## config.mk

```make
export PLATFORM = ihp-sg13g2
export DESIGN_NAME = dbus_router
export DESIGN_NICKNAME = d
export VERILOG_FILES = /design/src/rtl/dbus_router.sv
export SDC_FILE = /design/constraint.sdc
export NUM_CORES = 1
export LEC_CHECK = 0
export BUFFER_PORTS_ARGS = -buffer_cell sg13g2_buf_2
export CORE_ASPECT_RATIO = 0.6
export CORE_MARGIN = 18
export CORE_UTILIZATION = 46
export DETAILED_ROUTE_END_ITERATION = 16
export PLACE_DENSITY = 0.79
export SLEW_MARGIN = 20
export SYNTH_ARGS = -nofsm -noshare
export SYNTH_HDL_FRONTEND = slang
export SYNTH_SLANG_ARGS = --single-unit
```

## constraint.sdc

```tcl
create_clock -name clk -period 1.8 [get_ports clk]
set_clock_uncertainty 0.2 [all_clocks]
set_input_delay 0.18 -clock clk [delete_from_list [all_inputs] [get_ports clk]]
set_output_delay 0.18 -clock clk [all_outputs]
set_load 0.01 [all_outputs]
```

## src/rtl/dbus_router.sv

```systemverilog
// Data-bus router: decodes one master onto SLAVE_CNT address windows, tracks the
// transaction with a WAIT/HOLD/ERR FSM and reports unmapped, timeout and protocol faults.
module dbus_router #(
    parameter int unsigned XLEN        = 32,
    parameter int unsigned BUS_WIDTH   = 32,
    parameter int unsigned BUS_ACC_CNT = 3,
    parameter int unsigned SLAVE_CNT   = 6,
    // Defaults follow the femto memory map: ROM, TCM, SRAM, NOR, QSPI, BRIDGE (index 0..5).
    parameter logic [SLAVE_CNT*XLEN-1:0] SLAVE_BASE = {
        32'h8000_0000, 32'h4000_0000, 32'h3000_0000,
        32'h2000_0000, 32'h1000_0000, 32'h0000_0000
    },
    parameter logic [SLAVE_CNT*8-1:0] SLAVE_SPAN = {
        8'd28, 8'd24, 8'd24, 8'd20, 8'd16, 8'd16
    },
    parameter int unsigned TIMEOUT     = 255,
    localparam int unsigned ACC_W = (BUS_ACC_CNT > 1) ? $clog2(BUS_ACC_CNT) : 1
) (
    input  logic                           clk,
    input  logic                           rstn,

    input  logic                           m_req,
    input  logic [XLEN-1:0]                m_addr,
    input  logic                           m_w_rb,
    input  logic [ACC_W-1:0]               m_acc,
    input  logic [BUS_WIDTH-1:0]           m_wdata,
    output logic                           m_resp,
    output logic [BUS_WIDTH-1:0]           m_rdata,

    output logic [SLAVE_CNT-1:0]           s_req,
    output logic [XLEN-1:0]                s_addr,
    output logic                           s_w_rb,
    output logic [ACC_W-1:0]               s_acc,
    output logic [BUS_WIDTH-1:0]           s_wdata,
    input  logic [SLAVE_CNT-1:0]           s_resp,
    input  logic [SLAVE_CNT*BUS_WIDTH-1:0] s_rdata,

    output logic                           bus_fault,
    output logic [XLEN-1:0]                bus_fault_addr,
    output logic [1:0]                     bus_fault_code,
    input  logic                           bus_halt
);

    localparam int unsigned IDX_W = (SLAVE_CNT > 1) ? $clog2(SLAVE_CNT) : 1;
    localparam int unsigned CNT_W = (TIMEOUT > 0) ? $clog2(TIMEOUT + 1) : 1;

    localparam logic [1:0] CodeUnmapped = 2'b01;
    localparam logic [1:0] CodeTimeout  = 2'b10;
    localparam logic [1:0] CodeProtocol = 2'b11;

    typedef enum logic [1:0] {StIdle, StWait, StHold, StErr} state_e;

    state_e                 state_q;
    logic [IDX_W-1:0]       sel_q;
    logic [XLEN-1:0]        addr_q;
    logic [CNT_W-1:0]       cnt_q;
    logic [BUS_WIDTH-1:0]   hold_q;
    logic [BUS_WIDTH-1:0]   rdata_q;
    logic [1:0]             err_code_q;
    logic                   proto_q;
    logic                   proto_pend_q;

    logic [SLAVE_CNT-1:0]   hit;
    logic                   any_hit;
    logic [IDX_W-1:0]       sel_idx;
    logic [SLAVE_CNT-1:0]   req_vec;
    logic                   new_resp;
    logic [BUS_WIDTH-1:0]   new_rdata;
    logic                   cur_resp;
    logic [BUS_WIDTH-1:0]   cur_rdata;
    logic                   idle;
    logic                   viol;
    logic                   done;
    logic [BUS_WIDTH-1:0]   dlv_data;
    logic                   err_out;
    logic                   timeout_hit;

    assign s_addr  = m_addr;
    assign s_w_rb  = m_w_rb;
    assign s_acc   = m_acc;
    assign s_wdata = m_wdata;

    // Window masks are elaboration constants; a span of XLEN or more matches everything.
    for (genvar g = 0; g < int'(SLAVE_CNT); g++) begin : g_dec
        localparam int unsigned      SPAN = 32'(SLAVE_SPAN[g*8 +: 8]);
        localparam logic [XLEN-1:0] BASE = SLAVE_BASE[g*XLEN +: XLEN];
        localparam logic [XLEN-1:0] MASK =
            (SPAN >= XLEN) ? '0 : ~((XLEN'(1) << SPAN) - XLEN'(1));
        assign hit[g] = ((m_addr & MASK) == BASE);
    end

    // Scanning downwards leaves the lowest matching index selected.
    always_comb begin
        any_hit = 1'b0;
        sel_idx = '0;
        for (int i = int'(SLAVE_CNT) - 1; i >= 0; i--) begin
            if (hit[i]) begin
                any_hit = 1'b1;
                sel_idx = IDX_W'(i);
            end
        end
    end

    always_comb begin
        req_vec   = '0;
        new_resp  = 1'b0;
        new_rdata = '0;
        cur_resp  = 1'b0;
        cur_rdata = '0;
        for (int i = 0; i < int'(SLAVE_CNT); i++) begin
            if (IDX_W'(i) == sel_idx) begin
                req_vec[i] = 1'b1;
                new_resp   = s_resp[i];
                new_rdata  = s_rdata[i*BUS_WIDTH +: BUS_WIDTH];
            end
            if (IDX_W'(i) == sel_q) begin
                cur_resp  = s_resp[i];
                cur_rdata = s_rdata[i*BUS_WIDTH +: BUS_WIDTH];
            end
        end
    end

    assign idle        = (state_q == StIdle);
    assign viol        = m_req & ~idle;
    assign timeout_hit = (TIMEOUT != 0) && ((32'(cnt_q) + 32'd1) == TIMEOUT);

    always_comb begin
        done     = 1'b0;
        dlv_data = '0;
        unique case (state_q)
            StIdle: begin
                done     = m_req & any_hit & new_resp & ~bus_halt;
                dlv_data = new_rdata;
            end
            StWait: begin
                done     = cur_resp & ~bus_halt;
                dlv_data = cur_rdata;
            end
            StHold: begin
                done     = ~bus_halt;
                dlv_data = hold_q;
            end
            StErr: begin
                done     = ~bus_halt;
                dlv_data = '0;
            end
        endcase
    end

    // Combinational outputs are gated by rstn so they stay quiet while reset is held.
    assign s_req   = (rstn && m_req && idle && any_hit) ? req_vec : '0;
    assign m_resp  = rstn & done;
    assign m_rdata = m_resp ? dlv_data : rdata_q;

    assign err_out        = (state_q == StErr) & ~bus_halt;
    assign bus_fault      = rstn & (err_out | proto_pend_q);
    assign bus_fault_addr = bus_fault ? addr_q : '0;
    assign bus_fault_code = !bus_fault ? 2'b00 :
                            (err_out && !(proto_q || viol)) ? err_code_q : CodeProtocol;

    always_ff @(posedge clk or negedge rstn) begin
        if (!rstn) begin
            state_q      <= StIdle;
            sel_q        <= '0;
            addr_q       <= '0;
            cnt_q        <= '0;
            hold_q       <= '0;
            rdata_q      <= '0;
            err_code_q   <= 2'b00;
            proto_q      <= 1'b0;
            proto_pend_q <= 1'b0;
        end else begin
            proto_pend_q <= 1'b0;
            if (viol) begin
                proto_q <= 1'b1;
            end
            if (done) begin
                rdata_q <= dlv_data;
            end
            unique case (state_q)
                StIdle: begin
                    if (m_req) begin
                        addr_q <= m_addr;
                        if (any_hit) begin
                            sel_q <= sel_idx;
                            if (new_resp) begin
                                if (bus_halt) begin
                                    hold_q  <= new_rdata;
                                    state_q <= StHold;
                                end
                            end else begin
                                cnt_q   <= '0;
                                state_q <= StWait;
                            end
                        end else begin
                            err_code_q <= CodeUnmapped;
                            state_q    <= StErr;
                        end
                    end
                end
                StWait: begin
                    if (cur_resp) begin
                        if (bus_halt) begin
                            hold_q  <= cur_rdata;
                            state_q <= StHold;
                        end else begin
                            state_q <= StIdle;
                            if (proto_q || viol) begin
                                proto_pend_q <= 1'b1;
                                proto_q      <= 1'b0;
                            end
                        end
                    end else if (timeout_hit) begin
                        err_code_q <= CodeTimeout;
                        state_q    <= StErr;
                    end else begin
                        cnt_q <= cnt_q + CNT_W'(1);
                    end
                end
                StHold: begin
                    if (!bus_halt) begin
                        state_q <= StIdle;
                        if (proto_q || viol) begin
                            proto_pend_q <= 1'b1;
                            proto_q      <= 1'b0;
                        end
                    end
                end
                StErr: begin
                    // The protocol code is reported here, so no standalone pulse follows.
                    if (!bus_halt) begin
                        state_q <= StIdle;
                        proto_q <= 1'b0;
                    end
                end
            endcase
        end
    end

endmodule

```

# == After elaboration in Yosys (flattened, before gate mapping) ==
# Index checks and enable logic that the tools add are counted.
# op_classes
reduce_logical,18
n_mux,86
n_bitwise,11
eq_ne,33
n_addsub,2
# ops
cell,n
$mux 32,20
$pmux 32 s4,1
$pmux 32 s2,1
$mux 8,5
$logic_not 32->1,1
$mux 1,32
$mux 2,14
$ne 2x2->1 const B,12
$mux 3,6
$eq 16x13->1 const B,1
$pmux 8 s2,1
$eq 12x10->1 const B,1
$eq 2x3->1 const A,4
$eq 3x3->1 const A,4
$add 8x1->9 const B,1
$eq 9x8->1 const B,1
$add 8x1->8 const B,1
$and 1x1->1,8
$eq 8x6->1 const B,1
$eq 8x7->1 const B,1
$reduce_and 7->1,1
$eq 1x3->1 const A,2
$logic_not 3->1,2
$mux 6,1
other kinds (22),28
# word_totals
register_bits,113
out_inout_bits,141

# == Logic depth before layout (Yosys ltp) ==
# Gate-level depths: netlist (run 1).
# depth
ltp_word,19
mapped_depth,12
ltp_nobuf,7

# == Worst setup path before layout (run 1) ==
# Ideal clock, no wire load.
# synth_path
path_type,in2out
from,input port m_addr[26]
to,output port m_rdata[22]
t_arrival_ns,1.469
path_stages,11
slack_ns,-0.049
required_ns,1.420
cell_sequence,or3_1 nor4_2 buf_4 a221oi_1 buf_4 a21oi_2 o21ai_1 a21oi_1 buf_4 buf_8 mux2_1
# synth_via
elab_chain_len,18
# synth_rtl
item,line,source
from (decl),23,"input logic [XLEN-1:0] m_addr,"
$eq 8x7->1,89,assign hit[g] = ((m_addr & MASK) == BASE);
$mux 3 (5 in series),97,if (hit[i]) begin
$logic_not 3->1,111,if (IDX_W'(i) == sel_idx) begin
$mux 1 (6 in series),111,
$and 1x1->1 * (2 in series),132,done = m_req & any_hit & new_resp & ~bus_halt;
$pmux 1 s3 *,130,unique case (state_q)
$and 1x1->1 *,152,assign m_resp = rstn & done;
named net m_resp,27,"output logic m_resp,"
$mux 32 *,153,assign m_rdata = m_resp ? dlv_data : rdata_q;
to (decl),28,"output logic [BUS_WIDTH-1:0] m_rdata,"
# Mark *: on every way through the listed nets, which the timed path passes. The rest lies on a longest branch.

# == Worst setup path after layout (run 1) ==
# layout_path
from,register sel_q[1]
to,output port m_rdata[2]
# layout_via
elab_chain_len,11
# layout_rtl
item,line,source
from (decl),54,logic [IDX_W-1:0] sel_q;
from (signal assigned),185,sel_q <= sel_idx;
$logic_not 3->1,116,if (IDX_W'(i) == sel_q) begin
$mux 1 (6 in series),116,
$and 1x1->1,136,done = cur_resp & ~bus_halt;
$pmux 1 s3,130,
$and 1x1->1,152,
$mux 32 *,153,
# Every way passes the cells marked *; elsewhere a longest branch is shown, timed or not.

==> reports/results.ini, run 1 <==
[global_route]
grt_pass1_wl_microns=89300
grt_max_degree=17
grt_overflow=0
grt_pass1_vias=12100
antenna_found_initial=0
grt_use_total=0.156

[timing]
tightest_slew_ns=0.260
slew_headroom=0.896
rsz0062_at_grt=true
max_freq_mhz=439
period_needed_ns=2.28
hold_ws_ns=0.0447
fanout_violations=1
setup_viol=68
hold_violations=0
timing.final.crit_share=1.26
slew_viol_final=0
setup_ws_ns=-0.476

[floorplanning]
core_sq_um=33400
rows=37
die-height_microns=179
taps=0
design.die.area_sq_um=49300
io_pins=410
start_util=0.473
die-width_microns=275

[setup_path]
required_ns=1.42
crit_start=sel_q[1]
crit_path_top_delay_cell=dfrbpq_2
arrival_ns=1.90
cp_common_cell=buf_8
worstPathCellList=buf_8 > nand2b_2 > nor2_2 > buf_1 > buf_2 > buf_8 > buf_8 > a22oi_1 > nand3_1 > a22oi_1 > o21ai_1 > mux2_1 > buf_2
worst-path-max-fanout=8
reg2reg_from=sel_q[1]
cp-start-kind=flop
crit_type=reg -> out
crit_path_max_incr_delay_ns=0.20
cp-end-kind=output pin

[logic_synthesis]
ys_types=30
syn_avg_cell_area_sq_um=14.3
syn_nets=1372
synth.top_cells.by_count=a22oi_1, buf_1, mux2_1
synthFlopType=dfrbpq_1
synth.most_common_cell=a22oi_1
syn_inst=1103
ys_seq_area_frac=0.351
synth_area_leaders=dfrbpq_1, mux2_1, a22oi_1, buf_1, nand3_1
syn_area_sq_um=15800
synth_top_area_cell=dfrbpq_1
ys_warn_count=1
synth_top_area_share=0.351
synth-seq-cells=113

[detailed_routing]
wire_per_inst_microns=35.2
antenna_left=0
viasPerCell=6.96
dr_wl_metal3_microns=26900
drtIter0Drc=1310
dr.pass1.iters=5
drc=0
dr_wl_metal4_microns=7360
metal2Wirelength_microns=28900
drt_wl_total_microns=63300
num_vias=12500

[clock_network]
cts.path.max_buffers=3
insertion_delay_ns=0.37
cts.htree.levels=5
cts-root-buf=buf_8
cts-buffers-inserted=49
clock-sinks=113
path_clk_slew_ns=0.03
cts_tree=done

[cells_and_area]
finalNetCount=2054
final_util=0.746
drive_gt1_frac=0.323
area_growth_pct=57.8
finalNonFillerCells=1798
diodes=0

[run_status]
status=finished, violations left
violations=fanout limit, setup timing

[pwr]
ir_worst_vdd_mv=14.5
power_density_nw_per_um2=664
p_leak_nw=811

[min_path]
worstHoldStart=s_rdata[27]
hold_class=in -> reg

[placement]
io_buffers=339
placed_cells=1580
place_congestion=0.593
dpl.hpwl_microns=44100

[run]
cap_viol_max_count=0

## final timing paths
kind	to	slack, ns	depth (start not counted)
setup / recovery	m_rdata[2]	-0.48	13
hold / removal	rdata_q[27]	0.04	4
setup reg to reg	hold_q[13]	-0.43	21
hold reg to reg	proto_q	0.08	2
max in group asynchronous	addr_q[0]	0.68	4
min in group asynchronous	hold_q[25]	0.07	2
## per-layer routing
metal	GRT usage	vias up	part of all wire
Metal2	0.379	5832	0.46
Metal3	0.247	1186	0.43
Metal5	0.00124	-	0.0025
Metal4	0.0138	30	0.12
Metal1	-	5459	-
## final cells by class
type                       count  area (sq um)
sequential                   113          5540
clock buffer                  49          1500
timing repair buffer         808          8830
fill                        1362          8490
clock inverter                15          81.6
inverter                      15           103
multi-input combinational    798          8820
## registers in the layout, summed over array words and instances, names as in the netlist
register and count:
hold_q 32, proto_q 1, cnt_q 8, rdata_q 32
sel_q 3, state_q 2, err_code_q 2, proto_pend_q 1
addr_q 32
## worst max-delay path: cells and delay by family, from the launching register on
family | cells | cell delay (ns)
buffers and inverters | 6 | 0.50
AO/OA/AOI/OAI | 3 | 0.34
AND/OR/NAND/NOR | 3 | 0.33
flip-flops | 1 | 0.20
multiplexers | 1 | 0.15
## cell families (layout without fill, tap and decap cells)
group	count (synthesis)	in the layout	synth area share
compound gates	313	313	0.202
mux	127	127	0.146
buf+inv	192	887	0.0975
simple gates	358	358	0.204
flops	113	113	0.351
## where the power goes
part	internal, mW	switching [mW]
clock network	2.66	1.18
logic	3.84	3.49
registers	4.92	0.433
## what timing repair did
action / 4_1_cts / 5_1_grt
endpoints found under the setup margin: 71 / 109
hold endpoints to repair: 37 / 0
hold buffers: 35 / 0
gates resized for setup: 55 / 118
pin swaps: 72 / 75
setup buffers: 165 / 71
## per-stage QoR
step,instance area [sq um],setup slack (ns),total power [mW],TNS [ns]
2_1_floorplan,15800,-0.0281,8.42,-0.785
3_3_place_gp,20700,-0.355,10.7,-23.86
3_5_place_dp,20700,-0.422,10.8,-26.24
4_1_cts,24400,-0.340,15.8,-13.49
5_1_grt,24900,-0.585,17.2,-23.12
6_report,24900,-0.476,16.5,-15.64
## placed cells by master (no fill, tap or decap), drive strengths merged
master / n
and4: 3
nor2: 19
or2: 4
nand2: 85
dlygate4sd3: 35
nor4: 5
or3: 1
dfrbpq: 113
nand4: 35
nand3: 103
a21o: 6
a221oi: 3
a21oi: 49
nor3: 9
a22oi: 162
mux2: 127
and3: 7
nand2b: 7
nor2b: 4
o21ai: 93
buf: 822
inv: 30
and2: 76
Note: power is estimated with default switching activity, not from simulation.
==> run 2, diff against run 1 <==
--- a/config.mk
+++ b/config.mk
@@ -8,9 +8,8 @@
 export BUFFER_PORTS_ARGS = -buffer_cell sg13g2_buf_2
 export CORE_ASPECT_RATIO = 0.6
 export CORE_MARGIN = 18
-export CORE_UTILIZATION = 46
+export CORE_UTILIZATION = 29
 export DETAILED_ROUTE_END_ITERATION = 16
-export PLACE_DENSITY = 0.79
 export SLEW_MARGIN = 20
 export SYNTH_ARGS = -nofsm -noshare
 export SYNTH_HDL_FRONTEND = slang
==> constraint.sdc (replaced) <==
create_clock -name clk -period 2 [get_ports clk]
set_clock_uncertainty 0.2 [all_clocks]
set_input_delay 0.2 -clock clk [delete_from_list [all_inputs] [get_ports clk]]
set_output_delay 0.2 -clock clk [all_outputs]
set_load 0.01 [all_outputs]
==> run 2 against run 1 <==
Effect of this change:
- the flow still finishes with violations (fanout limit, setup timing)
- worst setup slack improved by 0.31 ns
- global-route usage decreased by 5.1 points
- combinational power decreased by 24%
- die area increased by 48%
- utilization decreased by 29 points
- routed wire length decreased by 5.5%
- non-clock buffer count decreased by 65
- total power decreased by 8.6%
- critical path depth increased by 7
- critical path type is now reg -> reg
- critical endpoint is now hold_q[24]
==> reports/results.ini, run 2 (synthesis results as in run 1) <==
[cells_and_area]
fillers=3246
final_util=0.457
drive_gt1_frac=0.320
seq_area_sq_um=5540
final_common_cell=buf_2
area_growth_pct=54.8
finalNetCount=1989
diodes=0
reg_top3=addr_q x32, hold_q x32, rdata_q x32
mostFrequentLayoutCells=buf_2, buf_1, a22oi_1
multi_input_area_sq_um=8890
finalNonFillerCells=1733

[timing]
hold_ws_ns=0.0396
tightest_slew_ns=0.297
fin_setup_tns_ns=-4.19
fanout_violations=1
slew_headroom=0.881
slew_viol_final=0
period_needed_ns=2.17
setup_viol=33
max_freq_mhz=462
timing.final.crit_share=1.08
rsz0062_at_grt=true
setup_ws_ns=-0.167
hold_violations=0

[min_path]
min_to=proto_pend_q
worstHoldStart=m_req
hold_class=in -> reg
hold_depth=3

[pwr]
p_int_mw=10.8
p_seq_frac=0.315
power_mw=15.1
p_leak_nw=2020
power_density_nw_per_um2=618
power.switching_mw=4.26
power_frac_clock=0.315
p_sw_frac=0.283
combPwrFrac=0.370
ir_worst_vdd_mv=8.98

[clock_network]
insertion_delay_ns=0.30
cts-root-buf=buf_16
cts.htree.levels=5
path_clk_slew_ns=0.02
cts-buffers-inserted=49
clock-sinks=113
cts_tree=done
cts.path.max_buffers=3

[detailed_routing]
drtIter0Drc=622
drt_wl_total_microns=59800
drc=0
antenna_left=0
dr.pass1.iters=4
viasPerCell=6.35
num_vias=11000
wire_per_inst_microns=34.5

[placement]
place_congestion=0.592
io_buffers=339
placed_cells=1551
dpl.hpwl_microns=47500

[global_route]
antenna_found_initial=0
grt_pass1_vias=11500
grt_max_degree=17
grt_use_total=0.104
grt_overflow=0
grt_pass1_wl_microns=87300

[floorplanning]
die-height_microns=217
rows=47
core_sq_um=53400
die-width_microns=337
design.die.area_sq_um=73000
io_pins=410
taps=0
start_util=0.295

[setup_path]
reg2reg_from=sel_q[1]
required_ns=1.97
cp-end-kind=flop
worst-path-max-fanout=7
reg2reg_depth=20
r2r_end=hold_q[24]
arrival_ns=2.14
crit_type=reg -> reg
r2r_slack_ns=-0.17
cp-start-kind=flop

[run]
cap_viol_max_count=0

[run_status]
status=finished, violations left
violations=fanout limit, setup timing

==> run 2: changes by cell type in the layout (fill, tap and decap cells not counted), moves of 3 or more <==
| cell | delta |
|---|---|
| inv_1 | +3 |
| dfrbpq_1 | +4 |
| buf_2 | +8 |
| dfrbpq_2 | -4 |
| inv_4 | -4 |
| a21oi_2 | +16 |
| buf_16 | +30 |
| dlygate4sd3_1 | -6 |
| buf_1 | -27 |
| buf_8 | -70 |
| a21oi_1 | -16 |
==> run 2: power groups by stage <==
stage               Combinational [mW]  Clock, mW  Sequential (mW)
floorplan                         2.91          0             4.64
global placement                  4.78          0             4.74
detailed placement                4.85          0             4.76
CTS                               5.39       4.78             4.75
global route                      6.10       4.92             4.82
finish                            5.59       4.75             4.75
==> run 2: what timing repair did <==
action,4_1_cts,5_1_grt
setup buffers,84,36
pin swaps,37,40
endpoints found under the setup margin,33,92
endpoints found under the hold margin,30,0
gates resized for setup,72,55
hold buffers,29,0
==> run 2: cell type report <==
cell class / count / area share
multi-input combinational: 798 / 0.364
timing repair buffer: 743 / 0.311
sequential: 113 / 0.227
clock buffer: 49 / 0.0910
inverter: 15 / 0.00342
clock inverter: 15 / 0.00334
==> run 2: routing by layer <==
layer,vias to the layer above,wire length (microns),GRT usage
Metal1,5341,-,-
Metal2,5151,27600,0.225
Metal3,483,29700,0.191
Metal4,32,2360,0.00293
Metal5,-,193,0.000423
==> run 2: per-stage QoR <==
stage,setup slack [ns],area [sq um]
6_report,-0.167,24400
5_1_grt,-0.290,24400
4_1_cts,-0.195,23900
3_5_place_dp,-0.321,20100
3_3_place_gp,-0.329,20100
2_1_floorplan,0.111,15800
==> run 2: worst max-delay path, cell delays in order, from the launching register on <==
cell      delay [ns]
dfrbpq_2        0.20
buf_8           0.09
nor2b_2         0.08
and2_2          0.12
buf_16          0.09
buf_16          0.08
a22oi_1         0.08
nand3_1         0.16
buf_1           0.10
buf_1           0.06
buf_1           0.06
buf_2           0.07
buf_1           0.07
buf_1           0.07
buf_1           0.07
buf_1           0.06
buf_1           0.06
buf_1           0.07
nand2_2         0.04
o21ai_1         0.07
mux2_1          0.12
==> run 2: worst max path at each step <==
stage	slack, ns	endpoint	startpoint
global placement	-0.33	m_rdata[8]	m_addr[26]
CTS	-0.19	m_rdata[30]	sel_q[1]
detailed placement	-0.32	m_rdata[1]	m_addr[26]
finish	-0.17	hold_q[24]	sel_q[1]
floorplan	0.11	m_rdata[22]	m_addr[26]
global route	-0.29	m_rdata[29]	m_addr[22]
==> run 3, diff against run 2 <==
==> constraint.sdc (replaced) <==
create_clock -name clk -period 2 [get_ports clk]
set_clock_uncertainty 0.2 [all_clocks]
set_input_delay 0.6 -clock clk [delete_from_list [all_inputs] [get_ports clk]]
set_output_delay 0.6 -clock clk [all_outputs]
set_load 0.01 [all_outputs]
==> run 3 against run 2 <==
Effect of this change:
- the run still ends with fanout limit, setup timing unresolved
- total power up 3.7%
- worst setup slack worse by 0.80 ns
- worst hold slack better by 0.044 ns
- via count up 6.5%
- non-clock buffer count up 84
- flip-flop and latch count unchanged
- global-route usage up 0.33 points
- sequential power about the same
- critical endpoint is now m_rdata[17]
- largest power group unchanged
- highest routed layer unchanged
==> reports/results.ini, run 3 (synthesis results as in run 1) <==
[floorplanning]
taps=0
die-width_microns=337
die-height_microns=217
core_sq_um=53400
io_pins=410
rows=47
start_util=0.295
design.die.area_sq_um=73000

[pwr]
p_leak_nw=1960
ir_worst_vdd_mv=8.38
power_density_nw_per_um2=596

[global_route]
grt_use_total=0.107
top_usage_layer=Metal2
grt_overflow=0
grt_pass1_vias=12000
grt_use_metal4=0.00575
metal2_usage=0.250
use_metal3=0.180
antenna_found_initial=0
grt_max_degree=17
grt_pass1_wl_microns=91100

[timing]
period_needed_ns=2.97
slew_headroom=0.897
slew_viol_final=0
timing.final.crit_share=1.49
fanout_violations=1
hold_violations=0
setup_viol=145
rsz0062_at_grt=true
hold_ws_ns=0.0838
setup_ws_ns=-0.971
max_freq_mhz=337
tightest_slew_ns=0.258

[run]
cap_viol_max_count=0

[cells_and_area]
diodes=0
final_common_cell=buf_2
reg_top3=addr_q x32, hold_q x32, rdata_q x32
drive_gt1_frac=0.346
finalNetCount=2073
final_area_sq_um=26300
mostFrequentLayoutCells=buf_2, buf_1, a22oi_1
area_growth_pct=66.7

[clock_network]
cts-buffers-inserted=49
insertion_delay_ns=0.30
cts.htree.levels=5
clock-sinks=113
path_clk_slew_ns=0.02
cts_tree=done
cts-root-buf=buf_16
cts.path.max_buffers=3
hold_buffers=0

[run_status]
status=finished, violations left
violations=fanout limit, setup timing

[detailed_routing]
drtIter0Drc=830
antenna_left=0
drc=0
drt_wl_total_microns=61800
num_vias=11700
wire_per_inst_microns=34.0
viasPerCell=6.45
dr.pass1.iters=5

[setup_path]
crit_type=in -> out
worst-path-max-fanout=8
r2r_slack_ns=-0.61
cp-end-kind=output pin
cp-start-kind=primary input
arrival_ns=2.17
required_ns=1.20

[placement]
place_congestion=0.562
io_buffers=339
dpl.hpwl_microns=48700
place_area_sq_um=21400

[min_path]
hold_class=reg -> reg

run 3: report_power, final:
group / switching (mW) / internal, mW
registers: 0.331 / 4.43
clock network: 1.18 / 3.56
logic: 2.90 / 3.25
run 3: what timing repair did:
item                       4_1_cts  5_1_grt
cloned                           0        0
pin swaps                       55       58
setup endpoints to repair      138      153
resized for setup              108      107
setup buffers                  171       52
run 3: worst max-delay path: stages:
cell     delay [ns]
buf_2          0.07
nor4_2         0.17
buf_1          0.11
and4_2         0.21
buf_8          0.10
buf_16         0.07
buf_16         0.07
buf_1          0.07
nand3_1        0.10
nand4_1        0.07
a21oi_1        0.05
o21ai_1        0.13
buf_2          0.14
mux2_1         0.10
buf_2          0.08
run 3: final timing paths:
check | startpoint | endpoint | cells after the start
max in group asynchronous | rstn | addr_q[16] | 7
worst max-delay path | m_addr[20] | m_rdata[17] | 15
worst min register to register | addr_q[25] | addr_q[25] | 2
min in group asynchronous | rstn | state_q[1] | 3
worst max register to register | sel_q[2] | rdata_q[5] | 25
worst min-delay path | addr_q[25] | addr_q[25] | 2
run 3: layout make-up:
class,instances,area [sq um]
clock inverters,15,81.6
multi-input cells,798,8940
clock buffers,49,2220
flip-flops and latches,113,5540
repair buffers,827,9420
fillers,3074,27100
inverters,15,92.5
run 3: layer usage:
layer	part of all wire	vias to the layer above	wire length (microns)
Metal1	-	5509	-
Metal2	0.49	5511	30200
Metal3	0.45	677	27800
Metal4	0.059	24	3650
Metal5	0.0032	-	195
run 3: stage by stage:
step	TNS, ns	utilization	setup slack [ns]	total power, mW	instances
finish	-53.74	0.492	-0.971	15.7	1817
global route	-70.74	0.492	-1.12	16.4	1817
CTS	-51.22	0.483	-0.941	15.5	1870
detailed placement	-84.48	0.400	-1.10	10.2	1654
global placement	-82.27	0.400	-1.09	10.0	1654
floorplan	-33.10	-	-0.666	7.60	1103
